<file path="config.mk">
export PLATFORM = ihp-sg13g2
export DESIGN_NAME = popcount_seq
export DESIGN_NICKNAME = d
export VERILOG_FILES = /design/src/rtl/popcount_seq.sv
export SDC_FILE = /design/constraint.sdc
export NUM_CORES = 1
export LEC_CHECK = 0
export ABC_AREA = 1
export ABC_CLOCK_PERIOD_IN_PS = 2000
export CORE_ASPECT_RATIO = 0.75
export CORE_MARGIN = 25
export CORE_UTILIZATION = 40
export DETAILED_ROUTE_END_ITERATION = 10
export DONT_BUFFER_PORTS = 1
export HOLD_SLACK_MARGIN = 0.06
export PLACE_DENSITY = 0.61
export SYNTH_ARGS = -nofsm -noshare
export SYNTH_HDL_FRONTEND = slang
export SYNTH_SLANG_ARGS = --single-unit
</file>
<file path="constraint.sdc">
create_clock -name clk -period 2 [get_ports clk]
set_input_delay 0.1 -clock clk [delete_from_list [all_inputs] [get_ports clk]]
set_output_delay 0.1 -clock clk [all_outputs]
set_load 0.005 [all_outputs]
</file>
<file path="src/rtl/popcount_seq.sv">
// Multi-cycle bit-count unit: popcount / zero-count / Hamming distance / parity,
// scanning CHUNK bits per cycle. Define HAM_DIST_EN to enable the a^b mode.
module popcount_seq_chunk #(
    parameter int CHUNK = 8,
    parameter int PW    = $clog2(CHUNK + 1)
) (
    input  logic [CHUNK-1:0] bits,
    output logic [PW-1:0]    cnt
);
    always_comb begin
        cnt = '0;
        for (int i = 0; i < CHUNK; i++) cnt = cnt + PW'(bits[i]);
    end
endmodule

module popcount_seq #(
    parameter int WIDTH = 32,
    parameter int CHUNK = 8,
    parameter int OUT_W = 32
) (
    input  logic             clk,
    input  logic             rst,
    input  logic             start,
    input  logic [1:0]       mode,
    input  logic [WIDTH-1:0] a,
    input  logic [WIDTH-1:0] b,
    output logic             busy,
    output logic             done,
    output logic [OUT_W-1:0] s
);
    localparam int NCH = WIDTH / CHUNK;
    localparam int CW  = $clog2(WIDTH + 1);
    localparam int PW  = $clog2(CHUNK + 1);
    localparam int IW  = (NCH > 1) ? $clog2(NCH) : 1;

    typedef enum logic [1:0] {S_IDLE, S_RUN, S_DONE} state_t;

    state_t           state;
    logic [WIDTH-1:0] shreg;
    logic [CW-1:0]    acc;
    logic [IW-1:0]    idx;
    logic [1:0]       mode_q;
    logic [WIDTH-1:0] op;
    logic [PW-1:0]    chunk_cnt;
    logic [CW-1:0]    acc_nxt;

    // Operand selection happens once, at accept; the scan only ever sees shreg.
    always_comb begin
        op = a;
        case (mode)
            2'b01:   op = ~a;
`ifdef HAM_DIST_EN
            2'b10:   op = a ^ b;
`endif
            default: op = a;
        endcase
    end

`ifndef HAM_DIST_EN
    logic unused_b;
    assign unused_b = ^b;
`endif

    popcount_seq_chunk #(.CHUNK(CHUNK), .PW(PW)) u_chunk (
        .bits (shreg[CHUNK-1:0]),
        .cnt  (chunk_cnt)
    );

    assign acc_nxt = acc + CW'(chunk_cnt);

    always_ff @(posedge clk) begin
        if (rst) begin
            state  <= S_IDLE;
            busy   <= 1'b0;
            done   <= 1'b0;
            s      <= '0;
            acc    <= '0;
            shreg  <= '0;
            idx    <= '0;
            mode_q <= '0;
        end else begin
            case (state)
                S_IDLE, S_DONE: begin
                    done <= 1'b0;
                    if (start) begin
                        shreg  <= op;
                        acc    <= '0;
                        idx    <= '0;
                        mode_q <= mode;
                        state  <= S_RUN;
                        busy   <= 1'b1;
                    end else begin
                        state  <= S_IDLE;
                        busy   <= 1'b0;
                    end
                end
                S_RUN: begin
                    acc   <= acc_nxt;
                    shreg <= shreg >> CHUNK;
                    idx   <= idx + 1'b1;
                    if (idx == IW'(NCH - 1)) begin
                        // Parity is the LSB of the full count.
                        if (mode_q == 2'b11) s <= OUT_W'(acc_nxt[0]);
                        else                 s <= OUT_W'(acc_nxt);
                        state <= S_DONE;
                        busy  <= 1'b0;
                        done  <= 1'b1;
                    end
                end
                default: begin
                    state <= S_IDLE;
                    busy  <= 1'b0;
                    done  <= 1'b0;
                end
            endcase
        end
    end
endmodule

</file>
* Word-level counts from Yosys, hierarchy flattened
Index checks and enable logic that the tools add are counted.
Widths: inputs -> output; s select.
** Word-level totals
- Output and inout bits :: 34
- Logic and storage cells :: 47
- Register bits after elaboration :: 78
- Input port bits :: 69
** Cells by class
- Add/subtract/negate cells :: 9
- Bitwise logic cells :: 2
- Equal/unequal tests :: 7
- Reductions and logical operators :: 7
- Multiplexer cells :: 14
** Operators by type and width (count)
- $mux 32 :: 2
- $pmux 32 s2 :: 1
- $not 32->32 :: 1
- $add 4x1->4 :: 6
- $mux 6 :: 2
- $pmux 6 s2 :: 1
- $pmux 2 s2 :: 2
- $add 6x4->6 :: 1
- $eq 2x2->1 const B :: 3
- $reduce_and 2->1 :: 3
- $eq 2x1->1 const B :: 2
- $mux 2 :: 2
- $ne 2x2->1 const B :: 2
- $reduce_or 2->1 :: 2
- $mux 1 :: 3
- $add 1x1->2 :: 1
- $add 2x1->2 const B :: 1
- $logic_not 2->1 :: 1
- $pmux 1 s2 :: 1
- $reduce_bool 2->1 :: 1
- $not 1->1 :: 1

* Depth between registers and ports, before layout
- Depth in word-level cells :: 9
- Gate-level depth with buffers :: 25
- Mapped depth without buffers :: 25

* Modules after synthesis
Synthesis repeated with hierarchy kept, for this count alone.
** Unflattened totals
- Cells, all modules :: 361
- Area total of the unflattened synthesis :: 5348.9 sq um
** By module, submodules not included
- popcount_seq :: area each 4962.4 sq um, seq. area each 2498.4 sq um, cells each 317, instances 1
- popcount_seq_chunk :: area each 386.5 sq um, seq. area each 0.0 sq um, cells each 44, instances 1

* Worst setup path before layout
No wires, ideal clock.
- Path kind :: register -> register
- Start :: register shreg[1]
- End :: register s[4]
- Slack :: 0.261 ns
- Path buffers :: 0
- Cell stages (with the launch flop) :: 20
- Data arrival time :: 1.613 ns
- Library setup time :: 0.126 ns
- Cells stage by stage :: dfrbpq_1 > nand2_2 > nand3_1 > nand3_1 > nand2_1 > nand2_2 > nand2_1 > nand2_2 > nand2_2 > nand2_2 > nor2b_1 > xnor2_1 > nor2b_2 > a21oi_2 > o21ai_1 > nand2_1 > nand2_2 > xor2_1 > nand2_1 > a21oi_1
** On the way
- Cells in the longest elaborated chain, start to end :: 9
** RTL lines
- start: declaration :: line 39 : logic [WIDTH-1:0] shreg;
- start signal: assignment :: line 86 : shreg <= op;
- start signal: assignment :: line 99 : shreg <= shreg >> CHUNK;
- $add 1x1->2 :: line 12 : for (int i = 0; i < CHUNK; i++) cnt = cnt + PW'(bits[i]);
- $add 4x1->4 (6 in series) :: line 12
- $add 6x4->6 :: line 69 : assign acc_nxt = acc + CW'(chunk_cnt);
- $mux 6 :: line 103 : if (mode_q == 2'b11) s <= OUT_W'(acc_nxt[0]);
- end signal: assignment :: line 103
- end signal: assignment :: line 104 : else s <= OUT_W'(acc_nxt);
- end: declaration :: line 29 : output logic [OUT_W-1:0] s
No other way between the ends.
A chain may end at the register's enable or synchronous reset.

* Worst setup path after layout
Ends and elaborated chain as after synthesis.

==> results.yml <==
status:
  status: "finished clean"
drt:
  drt_iter0_markers: 162
  dr.pass1.iters: 4
  via_count: 2387
  finalWirelength_mm: 10.8
  drtAntennaViolNets: 0
  drc: 0
  wl_per_cell_um: 23.1
  viasPerCell: 5.09
setup_path:
  crit_fanout: 4
  worstRegToRegCells: 19
  startpoint: "shreg[1]"
  critPathCaptureType: "flip-flop"
  worstPathRequired_ns: 2.12
  path_class: "reg -> reg"
  startpoint_type: "flip-flop"
  worst_ep_arrival_time_ns: 2.05
  rr_startpoint: "shreg[1]"
finish:
  drive_gt1_frac: 0.0725
  final_util: 0.498
  fin_nets: 535
  diodes: 0
  instances_no_fill: 469
  final_cell_mix: "tiehi, nor2_1, dfrbpq_1"
  layout_commonest_cell: "tiehi"
  fin_area_sq_um: 6490
  area_growth_pct: 21.7
clocking:
  cts_tree: "done"
  clk_latency_ns: 0.24
  cts_root_buffer: "buf_4"
  cts_num_sinks: 51
  clockBufferDepth: 2
  cts_made_buffers: 9
  clk_pin_slew_ns: 0.06
  htreeDepth: 3
timing:
  worst_slack_ns: 0.0735
  clock.fmax_mhz: 519
  period_share: 0.963
  rsz0062_at_grt: "true"
  tns_ns: 0
  drv_fanout: 0
  period_minus_slack_ns: 1.93
  slew_headroom: 0.894
  maxSlewViolCount: 0
  setup_viol: 0
  hold_viol_final: 0
  hold_ws_ns: 0.0549
  max_slew.worst_pin.slew_ns: 0.267
  fin_worst_skew_ns: 0.00946
logic_synthesis:
  synth_top_area_frac: 0.469
  synth_top_area_cell: "dfrbpq_1"
  ys_seq_elements: 51
  ys_warn_count: 1
  syn_area_per_cell_sq_um: 14.7
  synthTopCellsByArea: "dfrbpq_1, xor2_1, nor2_1"
  synth_area_sq_um: 5330
  yosysSeqAreaShare: 0.469
  ys_types: 24
  syn_inst: 363
grt:
  antenna_found_initial: 0
  grt_pass1_vias: 2607
  grt_max_degree: 31
  busiest_layer: "Metal2"
  metal2_usage: 0.134
  grt_usage: 0.0557
  grt_pass1_wl_mm: 17.0
  metal3_usage: 0.0940
  gr-total-overflow: 0
  use_metal4: 0
power_and_ir_drop:
  p_leak_nw: 434
  irDropWorstVdd_uv: 2460
  p_per_area_nw_per_um2: 342
  finalPower_mw: 2.22
worst_hold_path:
  hold_class: "in -> reg"
  hold_depth: 3
  hp-start: "rst"
placed_design:
  io_buffers: 0
  place_inst: 414
  gp_congestion: 0.521
  dpl-instance-area_sq_um: 5710
  hpwl_mm: 8.07
  place_ws_ns: 0.0353
floorplanning:
  nWellTaps: 0
  boundaryPins: 103
  dieArea_sq_um: 27500
  start_util: 0.410
  die_w_um: 183
  die_y_um: 150
  placementRows: 26
  core_area_sq_um: 13000
job:
  timing.max_cap.violations: 0
## critical path, stage by stage (launching register included)
cell,delay [ns]
dfrbpq_2,0.21
nand2_2,0.08
nand3_1,0.08
nand3_1,0.13
nand2_1,0.08
nand2_2,0.07
nand2_1,0.06
nand2_2,0.05
nand2_2,0.04
nand2_2,0.06
nor2b_1,0.09
xnor2_1,0.13
nor2b_2,0.09
a21oi_2,0.09
o21ai_1,0.13
nand2_1,0.08
nand2_2,0.06
xor2_1,0.13
nand2_1,0.08
a21oi_2,0.06
## metal layers
metal	vias to the layer above	routed length [um]
Metal2	1028	5760
Metal1	1332	-
Metal5	-	0
Metal4	0	101
Metal3	27	4950
## power by group
group	switching, mW	internal (mW)
combinational	0.180	0.156
clock	0.234	0.174
sequential	0.0226	1.45
## cell families (layout without fill, tap and decap cells)
kind of cell           count (synthesis)  count (layout)  share of synthesized area
AND/OR/NAND/NOR                      130             130                      0.192
other                                  2              77                    0.00272
AO/OA/AOI/OAI                         70              70                      0.146
XOR/XNOR                              37              37                      0.101
buffers and inverters                 73             104                     0.0902
flip-flops                            51              51                      0.469
## final timing paths
kind              slack [ns]        end
setup reg to reg        0.07       s[4]
hold reg to reg         0.30  mode_q[1]
setup / recovery        0.07       s[4]
hold / removal          0.05     idx[1]
## timing repair
action                                  CTS  global route
hold endpoints to repair                 48             0
endpoints found under the setup margin    0            20
setup buffers                             0             5
hold buffers                             33             0
resized for setup                         0             8
## layout make-up
| class | instances | area, sq um |
|---|---|---|
| fillers | 779 | 6530 |
| clock inverters | 5 | 27.2 |
| clock buffers | 9 | 131 |
| flip-flops and latches | 51 | 2500 |
| tie cells | 77 | 559 |
| repair buffers | 61 | 748 |
| inverters | 29 | 167 |
| multi-input cells | 237 | 2360 |
## sequential cells by signal, indices dropped and copies added, names as in the netlist
signal and cells:
acc 6, busy 1, done 1, idx 2, mode_q 2, s 6
shreg 32, state 1
## synth_stat cells
library cell / n
nand2_1: 49
nor3_2: 1
xnor2_1: 5
a221oi_1: 23
a21oi_2: 3
nor2b_1: 9
nand3_1: 7
xor2_1: 32
tielo: 1
nand2_2: 7
nor2_2: 1
or2_1: 1
nor3_1: 2
tiehi: 1
inv_2: 2
o21ai_1: 10
dfrbpq_1: 51
a22oi_1: 1
inv_1: 27
and2_1: 1
buf_1: 44
nor2_1: 51
a21oi_1: 33
nor2b_2: 1
(Power assumes the default switching activity.)
